`config.mk`:
```
export PLATFORM = ihp-sg13g2
export DESIGN_NAME = stochastic_to_binary_flat
export DESIGN_NICKNAME = d
export VERILOG_FILES = /design/src/rtl/stochastic_to_binary_if.sv /design/src/rtl/stochastic_to_binary.sv /design/src/flat_wrapper.sv
export SDC_FILE = /design/constraint.sdc
export NUM_CORES = 1
export LEC_CHECK = 0
export BUFFER_PORTS_ARGS = -buffer_cell sg13g2_buf_2
export CORE_ASPECT_RATIO = 1.1
export CORE_UTILIZATION = 54
export CTS_CLUSTER_SIZE = 7
export DETAILED_ROUTE_END_ITERATION = 7
export HOLD_SLACK_MARGIN = 0.12
export PLACE_DENSITY_LB_ADDON = 0.3
export SLEW_MARGIN = 5
export SYNTH_ARGS = -nofsm -noshare
export SYNTH_HDL_FRONTEND = slang
export SYNTH_SLANG_ARGS = --single-unit
```
`constraint.sdc`:
```
create_clock -name clk -period 1.3 [get_ports clk]
set_input_delay 0.26 -clock clk [delete_from_list [all_inputs] [get_ports clk]]
set_output_delay 0.26 -clock clk [all_outputs]
set_load 0.005 [all_outputs]
```
`src/rtl/stochastic_to_binary_if.sv`:
```
// ============================================================================
// Module   : stochastic_to_binary_if
// Brief    : Stream-in / result-out bundle for the stochastic-to-binary counter.
// Revision : 1.0
// ============================================================================
`default_nettype none

interface stochastic_to_binary_if #(
   parameter int CW = 4
);
   logic          start;
   logic          bit_valid;
   logic          bit_in;
   logic          busy;
   logic          out_valid;
   logic          out_ready;
   logic [CW-1:0] count;

   modport master (
      output start, bit_valid, bit_in, out_ready,
      input  busy, out_valid, count
   );

   modport slave (
      input  start, bit_valid, bit_in, out_ready,
      output busy, out_valid, count
   );
endinterface

`default_nettype wire

```
`src/rtl/stochastic_to_binary.sv`:
```
// ============================================================================
// Module   : stochastic_to_binary
// Brief    : Counts the ones in an N-bit serial unipolar stochastic window.
// Revision : 1.0
// ============================================================================
`default_nettype none

module stochastic_to_binary #(
   parameter int N  = 16384,
   parameter int CW = $clog2(N + 1),
   parameter int LW = $clog2(N)
) (
   input  logic                  clk,
   input  logic                  rst,
   stochastic_to_binary_if.slave sb
);

   typedef enum logic [1:0] {
      S_IDLE  = 2'd0,
      S_ACCUM = 2'd1,
      S_HOLD  = 2'd2
   } state_t;

   localparam logic [LW-1:0] c_last = LW'(N - 1);

   state_t        r_state;
   logic [CW-1:0] r_ones;
   logic [LW-1:0] r_len;
   logic [CW-1:0] r_count;
   logic          r_busy;
   logic          r_out_valid;

   always_ff @(posedge clk or posedge rst) begin
      if (rst) begin
         r_state     <= S_IDLE;
         r_ones      <= '0;
         r_len       <= '0;
         r_count     <= '0;
         r_busy      <= 1'b0;
         r_out_valid <= 1'b0;
      end else begin
         case (r_state)
            S_IDLE: begin
               if (sb.start) begin
                  r_ones  <= '0;
                  r_len   <= '0;
                  r_busy  <= 1'b1;
                  r_state <= S_ACCUM;
               end
            end
            S_ACCUM: begin
               if (sb.bit_valid) begin
                  // The Nth bit goes straight into the result; the CW-bit sum cannot wrap.
                  if (r_len == c_last) begin
                     r_count     <= r_ones + CW'(sb.bit_in);
                     r_busy      <= 1'b0;
                     r_out_valid <= 1'b1;
                     r_state     <= S_HOLD;
                  end else begin
                     r_len  <= r_len + LW'(1);
                     r_ones <= r_ones + CW'(sb.bit_in);
                  end
               end
            end
            S_HOLD: begin
               if (sb.out_ready) begin
                  r_out_valid <= 1'b0;
                  // A start accepted with the handshake opens the next window without a gap.
                  if (sb.start) begin
                     r_ones  <= '0;
                     r_len   <= '0;
                     r_busy  <= 1'b1;
                     r_state <= S_ACCUM;
                  end else begin
                     r_state <= S_IDLE;
                  end
               end
            end
            default: begin
               r_busy      <= 1'b0;
               r_out_valid <= 1'b0;
               r_state     <= S_IDLE;
            end
         endcase
      end
   end

   assign sb.busy      = r_busy;
   assign sb.out_valid = r_out_valid;
   assign sb.count     = r_count;

endmodule

`default_nettype wire

```
`src/flat_wrapper.sv`:
```
// flat-port wrapper written by rule: the top's interface ports become plain ports
module stochastic_to_binary_flat 
#(
   parameter int N  = 16384,
   parameter int CW = $clog2(N + 1),
   parameter int LW = $clog2(N)
)
  (clk, rst, sb_start, sb_bit_valid, sb_bit_in, sb_out_ready, sb_busy, sb_out_valid, sb_count);
  stochastic_to_binary_if #(.CW(CW)) sb_i ();
  input  logic clk;
  input  logic rst;
  input wire logic [$bits(sb_i.start)-1:0] sb_start;
  input wire logic [$bits(sb_i.bit_valid)-1:0] sb_bit_valid;
  input wire logic [$bits(sb_i.bit_in)-1:0] sb_bit_in;
  input wire logic [$bits(sb_i.out_ready)-1:0] sb_out_ready;
  output wire logic [$bits(sb_i.busy)-1:0] sb_busy;
  output wire logic [$bits(sb_i.out_valid)-1:0] sb_out_valid;
  output wire logic [$bits(sb_i.count)-1:0] sb_count;
  assign sb_i.start = sb_start;
  assign sb_i.bit_valid = sb_bit_valid;
  assign sb_i.bit_in = sb_bit_in;
  assign sb_i.out_ready = sb_out_ready;
  assign sb_busy = sb_i.busy;
  assign sb_out_valid = sb_i.out_valid;
  assign sb_count = sb_i.count;
  stochastic_to_binary #(.N(N), .CW(CW), .LW(LW)) u_core (.clk(clk), .rst(rst), .sb(sb_i));
endmodule
```
==> results of run 1 <==
## worst min path at each step
stage	from	endpoint
after floorplan	u_core.sb.count[6]$_DFFE_PP0P_	u_core.sb.count[6]$_DFFE_PP0P_
after global placement	u_core.sb.count[6]$_DFFE_PP0P_	u_core.sb.count[6]$_DFFE_PP0P_
after detailed placement	u_core.sb.count[6]$_DFFE_PP0P_	u_core.sb.count[6]$_DFFE_PP0P_
after CTS	sb_bit_valid	u_core.sb.out_valid$_DFFE_PP0P_
after global routing	sb_bit_valid	u_core.sb.out_valid$_DFFE_PP0P_
final	sb_bit_valid	u_core.sb.out_valid$_DFFE_PP0P_
## synth_stat cells, drive strengths merged (4+ instances only)
| cell | number |
|---|---|
| or3 | 12 |
| nand2 | 14 |
| o21ai | 13 |
| a21oi | 9 |
| dfrbpq | 48 |
| and4 | 8 |
| nor2 | 17 |
| and2 | 7 |
| mux2 | 23 |
| xnor2 | 8 |
| nand4 | 11 |
| or4 | 4 |
| buf | 16 |
| a221oi | 13 |
| nor4 | 16 |
| inv | 20 |
| nand3 | 7 |
| a21o | 9 |
| nor3 | 7 |
| nand2b | 5 |
## state kept, by name (all words and copies together) (netlist names)
name and flops:
u_core.r_ones 15, u_core.sb.out_valid 1, u_core.sb.busy 1, u_core.r_len 14, u_core.r_state 2, u_core.sb.count 15
## area by class of cell
cell class                      instances  area [um2]  area share [%]
Multi-Input combinational cell        193        2283           41.50
Clock buffer                            9       130.6           2.375
Inverter                               20       110.7           2.013
Sequential cell                        48        2353           42.79
Timing Repair Buffer                   68       622.3           11.32
## worst min-delay path, stage by stage
cell	delay [ns]
buf_2	0.07
nand2_1	0.04
o21ai_1	0.05
## through the flow
stage / std cells / hold WS (ns) / utilization [%]
2_1_floorplan: 277 / 0.2692 / -
3_3_place_gp: 327 / 0.2731 / 62.55
3_5_place_dp: 327 / 0.2784 / 62.55
4_1_cts: 336 / 0.2082 / 64.09
5_1_grt: 338 / 0.1928 / 64.83
6_report: 338 / 0.2128 / 64.83
## power by group
| group | total, mW | switching, mW | internal [mW] |
|---|---|---|---|
| Sequential | 2.28 | 0.0907 | 2.19 |
| Clock | 0.571 | 0.316 | 0.254 |
| Combinational | 0.362 | 0.194 | 0.168 |
| Total | 3.21 | 0.601 | 2.61 |
## routing by layer
layer / vias to the layer above / GRT usage (%) / share of wire, %
Metal1: 1171 / - / -
Metal2: 1059 / 19.69 / 52
Metal3: 82 / 10.49 / 43
Metal4: 0 / 0.1431 / 5.1
Metal5: - / 0 / 0
## cell families (layout without fill, tap and decap cells)
family,Yosys count,count (layout),synth area share (%)
buffers and inverters,36,97,5.375
flip-flops,48,48,48.38
AND/OR/NAND/NOR,117,117,24.37
multiplexers,23,23,8.847
XOR/XNOR,9,9,2.688
AO/OA/AOI/OAI,44,44,10.34
## timing repair
item / in CTS / in global routing
setup endpoints to repair: 0 / 16
resized for setup: 0 / 7
setup buffers: 0 / 2
==> reports/qor.yml, run 1 <==
timing:
  setup_violations: 0
  clock.fmax_mhz: 820.7
  relSlewSlack_pct: 88.22
  skew_ns: 0.006716
  rsz0062_at_grt: "false"
  fanout_violations: 0
  period_minus_slack_ns: 1.218
  finalCritPeriodShare_pct: 93.73
  finalHoldViolCount: 0
  fin_setup_tns_ns: 0
  slew_viol_final: 0
  worst_pin_slew_ns: 0.2953
  worst_slack_ns: 0.08157
pwr:
  powerDensity_nw_per_um2: 584.5
  vdd_drop_max_uv: 6535
  leakagePower_nw: 214.9
  power_mw: 3.214
global_routing:
  grt-ovfl-total: 0
  grt_start_max_net_pins: 9
  grt_pass1_wl_um: 13630
  antenna_found_initial: 0
  grt_pass1_vias: 2246
  track_usage_pct: 7.263
floorplanning:
  io_pins: 23
  die_h_um: 134.5
  row_count: 25
  die-area_um2: 16880
  initial_core_util_pct: 57.30
  die_w_um: 125.5
  core-area_um2: 8482
  well_tap_count: 0
drt:
  ant_nets: 0
  vias: 2312
  wl_metal2_um: 4353
  drt_drc_violations_left: 0
  dr_wl_metal3_um: 3629
  drtIter0Drc: 187
  wl_per_cell_um: 24.88
  drt-pass1-iter-count: 4
  wl_metal4_um: 425
  drt_wl_total_um: 8408
  viasPerCell: 6.840
cells_and_area:
  n_fill_cell: 421
  num-nets-final: 346
  mostFrequentLayoutCells: "dfrbpq_1, buf_2, buf_1"
  drive_gt1_share_pct: 18.05
  antenna_cells: 0
  design_area_um2: 5499
  mostFrequentLayoutCell: "dfrbpq_1"
  synthToLayoutAreaGrowth_pct: 13.14
critical_path:
  r2r_cells: 6
  rrSetupSlack_ns: 0.08
  crit_chain: "nand4_1 > buf_2 > or4_1 > buf_2 > a221oi_1 > or3_1"
  r2r_end: "u_core.r_ones[5]$_DFFE_PP0P_"
  worstPathArrival_ns: 1.34
  critical_path.max_stage_delay_ns: 0.26
  crit_path_start: "u_core.r_len[6]$_DFFE_PP0P_"
  crit_buf_inv: 2
  cp.depth: 6
  crit_type: "register to register"
  rr_startpoint: "u_core.r_len[6]$_DFFE_PP0P_"
  start_kind: "register"
  endpoint_kind: "register"
  cpMostUsedCell: "buf_2"
  crit_slowest_cell: "or4_1"
  crit_family: "simple AND/OR/NAND/NOR gates"
  path_max_fanout: 5
  cp-endpoint: "u_core.r_ones[5]$_DFFE_PP0P_"
  crit_required_ns: 1.42
cts:
  max-clock-path-buffers: 2
  clock_latency_ns: 0.24
  numCtsBuffers: 9
  clk_pin_slew_worst_paths_ns: 0.05
  cts.sinks: 48
  cts_root_buffer: "buf_4"
  ctsHoldBuffers: 0
  cts_tree: "built"
  htreeDepth: 3
logic_synthesis:
  synth.avg_cell_area_um2: 17.55
  synth-main-ff-cell: "dfrbpq_1"
  ys_warn_count: 1
  ys_types: 28
  seq_area_frac_synth_pct: 48.38
  synth_fp_nets: 283
  syn_inst: 277
  synth_top_cell_by_area: "dfrbpq_1"
  ys_ff_latch: 48
  yosysTopAreaCellShare_pct: 48.38
  syn_area_um2: 4861
  synth_area_leaders: "dfrbpq_1, mux2_1, a221oi_1, nor4_1, or3_1"
place:
  place_congestion: 0.4753
  dpl_cell_area_um2: 5305
  numPortBuffers: 22
  pre_cts_slack_ns: -0.01317
  hpwl_um: 6292
run_status:
  outcome: "finished, final reports clean"
hold_path:
  min_path_cells: 3
  holdCritPathClass: "input pin to register"
flow_run:
  maxCapViolations: 0
Note: power is estimated with default switching activity, not from simulation.
==> inputs of run 2 (changes only) <==
--- a/config.mk
+++ b/config.mk
@@ -12,7 +12,7 @@
 export DETAILED_ROUTE_END_ITERATION = 7
 export HOLD_SLACK_MARGIN = 0.12
 export PLACE_DENSITY_LB_ADDON = 0.3
-export SLEW_MARGIN = 5
+export RECOVER_POWER = 100
 export SYNTH_ARGS = -nofsm -noshare
 export SYNTH_HDL_FRONTEND = slang
 export SYNTH_SLANG_ARGS = --single-unit
==> reports/qor.yml, run 2 (same netlist as run 1, synthesis figures left out) <==
drt:
  drt_drc_violations_left: 0  # unchanged
  ant_nets: 0  # unchanged
  vias: 2306  # was 2,312
  wl_per_cell_um: 24.80  # was 24.88 um
  drtIter0Drc: 226  # was 187
  drt_wl_total_um: 8384  # was 8408 um
  viasPerCell: 6.822  # was 6.840
  drt-pass1-iter-count: 4  # unchanged
place:
  place_congestion: 0.4753  # unchanged
  hpwl_um: 6292  # unchanged
  numPortBuffers: 22  # unchanged
  dpl_cell_area_um2: 5305  # unchanged
  dp.cells: 327  # unchanged
cells_and_area:
  final_util_pct: 64.26  # was 64.83%
  num-nets-final: 346  # unchanged
  stdcell_count: 338  # unchanged
  mostFrequentLayoutCell: "buf_1"  # was dfrbpq_1
  mostFrequentLayoutCells: "buf_1, dfrbpq_1, inv_1"  # was dfrbpq_1, buf_2, buf_1
  drive_gt1_share_pct: 11.54  # was 18.05%
  antenna_cells: 0  # unchanged
  synthToLayoutAreaGrowth_pct: 12.13  # was 13.14%
  design_area_um2: 5450  # was 5499 um2
run_status:
  outcome: "finished, final reports clean"  # unchanged
critical_path:
  endpoint_kind: "register"  # unchanged
  start_kind: "register"  # unchanged
  crit_path_start: "u_core.r_len[6]$_DFFE_PP0P_"  # unchanged
  crit_type: "register to register"  # unchanged
  rr_startpoint: "u_core.r_len[6]$_DFFE_PP0P_"  # unchanged
  path_max_fanout: 5  # unchanged
  worstPathArrival_ns: 1.34  # about the same
  rrSetupSlack_ns: 0.08  # about the same
  crit_required_ns: 1.42  # about the same
cts:
  max-clock-path-buffers: 2  # unchanged
  numCtsBuffers: 9  # unchanged
  clk_pin_slew_worst_paths_ns: 0.05  # about the same
  cts_root_buffer: "buf_4"  # unchanged
  cts_tree: "built"  # unchanged
  cts.sinks: 48  # unchanged
  clock_latency_ns: 0.24  # about the same
  ctsHoldBuffers: 0  # unchanged
  htreeDepth: 3  # unchanged
pwr:
  leakagePower_nw: 214.6  # was 214.9 nW
  powerDensity_nw_per_um2: 589.0  # was 584.5 nW/um2
  power_mw: 3.210  # was 3.214 mW
  vdd_drop_max_uv: 6552  # was 6535 uV
hold_path:
  min_from: "sb_bit_valid"  # unchanged
  holdCritPathClass: "input pin to register"  # unchanged
global_routing:
  antenna_found_initial: 0  # unchanged
  grt_pass1_vias: 2246  # unchanged
  grt-ovfl-total: 0  # unchanged
  track_usage_pct: 7.263  # unchanged
  grt_start_max_net_pins: 9  # unchanged
  grt_pass1_wl_um: 13630  # unchanged
timing:
  worst_pin_slew_ns: 0.3007  # was 0.2953 ns
  fanout_violations: 0  # unchanged
  rsz0062_at_grt: "false"  # unchanged
  finalCritPeriodShare_pct: 93.91  # was 93.73%
  clock.fmax_mhz: 819.1  # was 820.7 MHz
  setup_violations: 0  # unchanged
  finalHoldViolCount: 0  # unchanged
  relSlewSlack_pct: 88.01  # was 88.22%
  slew_viol_final: 0  # unchanged
  skew_ns: 0.007473  # was 0.006716 ns
  period_minus_slack_ns: 1.221  # was 1.218 ns
  holdWs_ns: 0.2166  # was 0.2128 ns
floorplanning:
  core-area_um2: 8482  # unchanged
  row_count: 25  # unchanged
  die_h_um: 134.5  # unchanged
  die-area_um2: 16880  # unchanged
  io_pins: 23  # unchanged
  well_tap_count: 0  # unchanged
  die_w_um: 125.5  # unchanged
  initial_core_util_pct: 57.30  # unchanged
flow_run:
  maxCapViolations: 0  # unchanged
-- run 2: power breakdown --
part           internal (mW)  switching [mW]  total [mW]
Clock                  0.255           0.313       0.568
Combinational          0.166           0.194       0.360
Sequential              2.19          0.0911        2.28
Total                   2.61           0.598        3.21
-- run 2: layout make-up --
class                   count  area (um2)
fillers                   433        3032
flip-flops and latches     48        2353
multi-input cells         193        2283
inverters                  20       108.9
clock buffers               9       130.6
repair buffers             68       575.2
-- run 2: worst paths after layout --
path / endpoint / cells past startpoint
setup / recovery: u_core.r_ones[5]$_DFFE_PP0P_ / 6
setup reg to reg: u_core.r_ones[5]$_DFFE_PP0P_ / 6
min in group asynchronous: u_core.r_ones[10]$_DFFE_PP0P_ / 2
hold reg to reg: u_core.sb.count[6]$_DFFE_PP0P_ / 2
max in group asynchronous: u_core.r_len[6]$_DFFE_PP0P_ / 4
hold / removal: u_core.sb.out_valid$_DFFE_PP0P_ / 3
-- run 2: per-stage QoR --
stage | worst slack [ns] | setup TNS [ns]
after floorplan | 0.001851 | 0
after global placement | 0.02463 | 0
after detailed placement | -0.01317 | -0.01317
after CTS | 0.03652 | 0
after global routing | 0.004289 | 0
final | 0.07915 | 0
-- run 2: routing by layer --
layer	wire length (um)	up-vias	global-route usage (%)
Metal2	4374	1066	19.69
Metal3	3639	69	10.49
Metal1	-	1171	-
Metal4	370	0	0.1431
Metal5	0	-	0
-- run 2: timing repair --
action,in CTS,in global routing
setup buffers,0,2
endpoints found under the setup margin,0,16
gates resized for setup,0,7
-- run 2: worst max-delay path: stages (launching register included) --
cell and delay (ns):
dfrbpq_1 0.22, nand4_1 0.13, buf_2 0.13, or4_1 0.26, buf_2 0.13, a221oi_1 0.15, or3_1 0.10
==> inputs of run 3 (changes only) <==
--- a/config.mk
+++ b/config.mk
@@ -5,9 +5,10 @@
 export SDC_FILE = /design/constraint.sdc
 export NUM_CORES = 1
 export LEC_CHECK = 0
+export ABC_AREA = 1
 export BUFFER_PORTS_ARGS = -buffer_cell sg13g2_buf_2
 export CORE_ASPECT_RATIO = 1.1
-export CORE_UTILIZATION = 54
+export CORE_UTILIZATION = 53
 export CTS_CLUSTER_SIZE = 7
 export DETAILED_ROUTE_END_ITERATION = 7
 export HOLD_SLACK_MARGIN = 0.12
==> reports/qor.yml, run 3 <==
pwr:
  clkPwrFrac_pct: 16.8  # was 17.7%
  powerDensity_nw_per_um2: 678.4  # was 589.0 nW/um2
  vdd_drop_max_uv: 3290  # was 6552 uV
  intPower_mw: 3.009  # was 2.612 mW
  power.switching_mw: 0.8362  # was 0.5981 mW
  leakagePower_nw: 175.0  # was 214.6 nW
  p_seq_share_pct: 63.0  # was 71.1%
  pwr-share-comb_pct: 20.2  # was 11.2%
  switching_share_pct: 21.75  # was 18.63%
  power_mw: 3.845  # was 3.210 mW
critical_path:
  path_max_fanout: 8  # was 5
  critical_path.max_stage_delay_ns: 0.20  # was 0.26 ns
  crit_type: "register to register"  # unchanged
  crit_family: "simple AND/OR/NAND/NOR gates"  # unchanged
  start_kind: "register"  # unchanged
  crit_slowest_cell: "dfrbpq_2"  # was or4_1
  worstPathArrival_ns: 1.61  # was 1.34 ns
  endpoint_kind: "register"  # unchanged
  crit_buf_inv: 3  # was 2
  crit_required_ns: 1.42  # about the same
  cpMostUsedCell: "nand2_2"  # was buf_2
  crit_chain: "nand2_2 > nor2_2 > nand2_2 > nor2_2 > nand2_2 > nor2_2 > nand2_2 > nor2_2 > nand2_2 > nor3_2 > buf_2 > nand3_1 > buf_4 > buf_8 > mux2_1"  # was nand4_1 > buf_2 > or4_1 > buf_2 > a221oi_1 > or3_1
flow_run:
  maxCapViolations: 0  # unchanged
logic_synthesis:
  ys_types: 24  # was 28
  syn_inst: 263  # was 277
  ys_ff_latch: 48  # unchanged
  synth.avg_cell_area_um2: 16.47  # was 17.55 um2
  synth_most_common_cell: "nand2_1"  # was dfrbpq_1
  synth_area_leaders: "dfrbpq_1, nand2_1, o21ai_1, mux2_1, inv_1"  # was dfrbpq_1, mux2_1, a221oi_1, nor4_1, or3_1
  synth_fp_nets: 269  # was 283
  seq_area_frac_synth_pct: 54.29  # was 48.38%
  synth_common_cells: "nand2_1, dfrbpq_1, inv_1, o21ai_1, mux2_1"  # was dfrbpq_1, inv_1, nor2_1
  yosysTopAreaCellShare_pct: 54.29  # was 48.38%
  synth-main-ff-cell: "dfrbpq_1"  # unchanged
  syn_area_um2: 4331  # was 4861 um2
  synth_top_cell_by_area: "dfrbpq_1"  # unchanged
  ys_warn_count: 1  # unchanged
global_routing:
  grt_pass1_wl_um: 11940  # was 13,630 um
  grt_start_max_net_pins: 9  # unchanged
  grt-ovfl-total: 0  # unchanged
  grt_pass1_vias: 2027  # was 2,246
  track_usage_pct: 6.729  # was 7.263%
  antenna_found_initial: 0  # unchanged
cts:
  cts.sinks: 48  # unchanged
  cts_root_buffer: "buf_4"  # unchanged
  max-clock-path-buffers: 2  # unchanged
  cts_tree: "built"  # unchanged
  ctsHoldBuffers: 0  # unchanged
  numCtsBuffers: 9  # unchanged
  clock_latency_ns: 0.23  # was 0.24 ns
  clk_pin_slew_worst_paths_ns: 0.05  # about the same
  htreeDepth: 3  # unchanged
run_status:
  violations: "negative setup slack"
  outcome: "complete, but fails checks"  # was finished, final reports clean
cells_and_area:
  design_area_um2: 5668  # was 5450 um2
  antenna_cells: 0  # unchanged
  mostFrequentLayoutCells: "buf_1, dfrbpq_1, nand2_2, o21ai_1, inv_1"  # was buf_1, dfrbpq_1, inv_1
  final_util_pct: 72.72  # was 64.26%
  stdcell_count: 366  # was 338
  num-nets-final: 367  # was 346
  synthToLayoutAreaGrowth_pct: 30.88  # was 12.13%
  mostFrequentLayoutCell: "buf_1"  # unchanged
  n_fill_cell: 349  # was 433
  drive_gt1_share_pct: 25.14  # was 11.54%
timing:
  clock.fmax_mhz: 671.3  # was 819.1 MHz
  period_minus_slack_ns: 1.490  # was 1.221 ns
  fanout_violations: 0  # unchanged
  worst_slack_ns: -0.1896  # was 0.07915 ns
  setup_violations: 48  # was 0
  relSlewSlack_pct: 91.16  # was 88.01%
  worst_pin_slew_ns: 0.2217  # was 0.3007 ns
  slew_viol_final: 0  # unchanged
  fin_setup_tns_ns: -7.627  # was 0 ns
  rsz0062_at_grt: "true"  # was false
  finalCritPeriodShare_pct: 114.6  # was 93.91%
  finalHoldViolCount: 0  # unchanged
  skew_ns: 0.004267  # was 0.007473 ns
  holdWs_ns: 0.2799  # was 0.2166 ns
drt:
  drt-pass1-iter-count: 4  # unchanged
  drt_drc_violations_left: 0  # unchanged
  drt_wl_total_um: 7670  # was 8384 um
  drtIter0Drc: 137  # was 226
  vias: 2058  # was 2,306
  wl_per_cell_um: 20.96  # was 24.80 um
  ant_nets: 0  # unchanged
  viasPerCell: 5.623  # was 6.822
floorplanning:
  io_pins: 23  # unchanged
  die_h_um: 129.8  # was 134.5 um
  well_tap_count: 0  # unchanged
  die_w_um: 121.2  # was 125.5 um
  row_count: 24  # was 25
  initial_core_util_pct: 55.56  # was 57.30%
  core-area_um2: 7795  # was 8482 um2
  die-area_um2: 15730  # was 16,880 um2
place:
  numPortBuffers: 22  # unchanged
  hpwl_um: 5333  # was 6292 um
  dp.cells: 337  # was 327
  dpl_cell_area_um2: 4970  # was 5305 um2
  pre_cts_slack_ns: -0.2276  # was -0.01317 ns
  place_congestion: 0.4494  # was 0.4753
hold_path:
  holdCritPathClass: "input pin to register"  # unchanged
run 3: worst register-to-register path, stage delays in order (launching register included):
cell,delay [ns]
dfrbpq_2,0.20
nand2_2,0.06
nor2_2,0.06
nand2_2,0.06
nor2_2,0.07
nand2_2,0.06
nor2_2,0.06
nand2_2,0.06
nor2_2,0.07
nand2_2,0.07
nor3_2,0.10
buf_2,0.11
nand3_1,0.07
buf_4,0.11
buf_8,0.09
mux2_1,0.13
run 3: area by class of cell:
type                    count  area (um2)  share of cell area [%]
repair buffers             93        1110                   19.59
flip-flops and latches     48        2357                   41.58
multi-input cells         174        1814                   32.01
inverters                  35       205.0                   3.617
clock buffers              16       181.4                   3.201
run 3: final timing paths:
kind,slack (ns),start,to,depth (start not counted)
worst max-delay path,-0.19,u_core.r_len[0]$_DFFE_PP0P_,u_core.sb.count[10]$_DFFE_PP0P_,15
worst min-delay path,0.28,sb_out_ready,u_core.r_state[0]$_DFFE_PP0P_,3
worst max register to register,-0.19,u_core.r_len[0]$_DFFE_PP0P_,u_core.sb.count[10]$_DFFE_PP0P_,15
worst min register to register,0.30,u_core.sb.out_valid$_DFFE_PP0P_,u_core.sb.out_valid$_DFFE_PP0P_,2
max in group asynchronous,0.39,rst,u_core.sb.count[7]$_DFFE_PP0P_,4
min in group asynchronous,0.37,rst,u_core.r_state[0]$_DFFE_PP0P_,2
run 3: layer usage:
metal   vias to the layer above  track usage, %  wire, um
Metal3                       61           9.860      2867
Metal5                        -               0         0
Metal1                     1084               -         -
Metal4                        0          0.1701       409
Metal2                      913           17.57      4392
run 3: cells by family after synthesis:
family                    count (synthesis)  synth area share, %
buffers and inverters                    41                6.871
xor gates and xnor gates                  9                3.016
DFF                                      48                54.29
muxes                                    13                5.446
AOI/OAI and AO/OA                        44                9.342
and+or+nand+nor                         108                21.03
run 3: timing repair:
item | in CTS | in global routing
pin swaps | 2 | 7
endpoints found under the setup margin | 47 | 48
setup buffers | 10 | 3
resized for setup | 22 | 38
run 3: power by group through the flow:
stage               clock network (mW)  logic [mW]  registers [mW]
floorplan                            0       0.404            2.43
global placement                     0       0.591            2.43
detailed placement                   0       0.611            2.44
CTS                              0.663       0.671            2.42
global route                     0.719       0.858            2.44
finish                           0.645       0.777            2.42
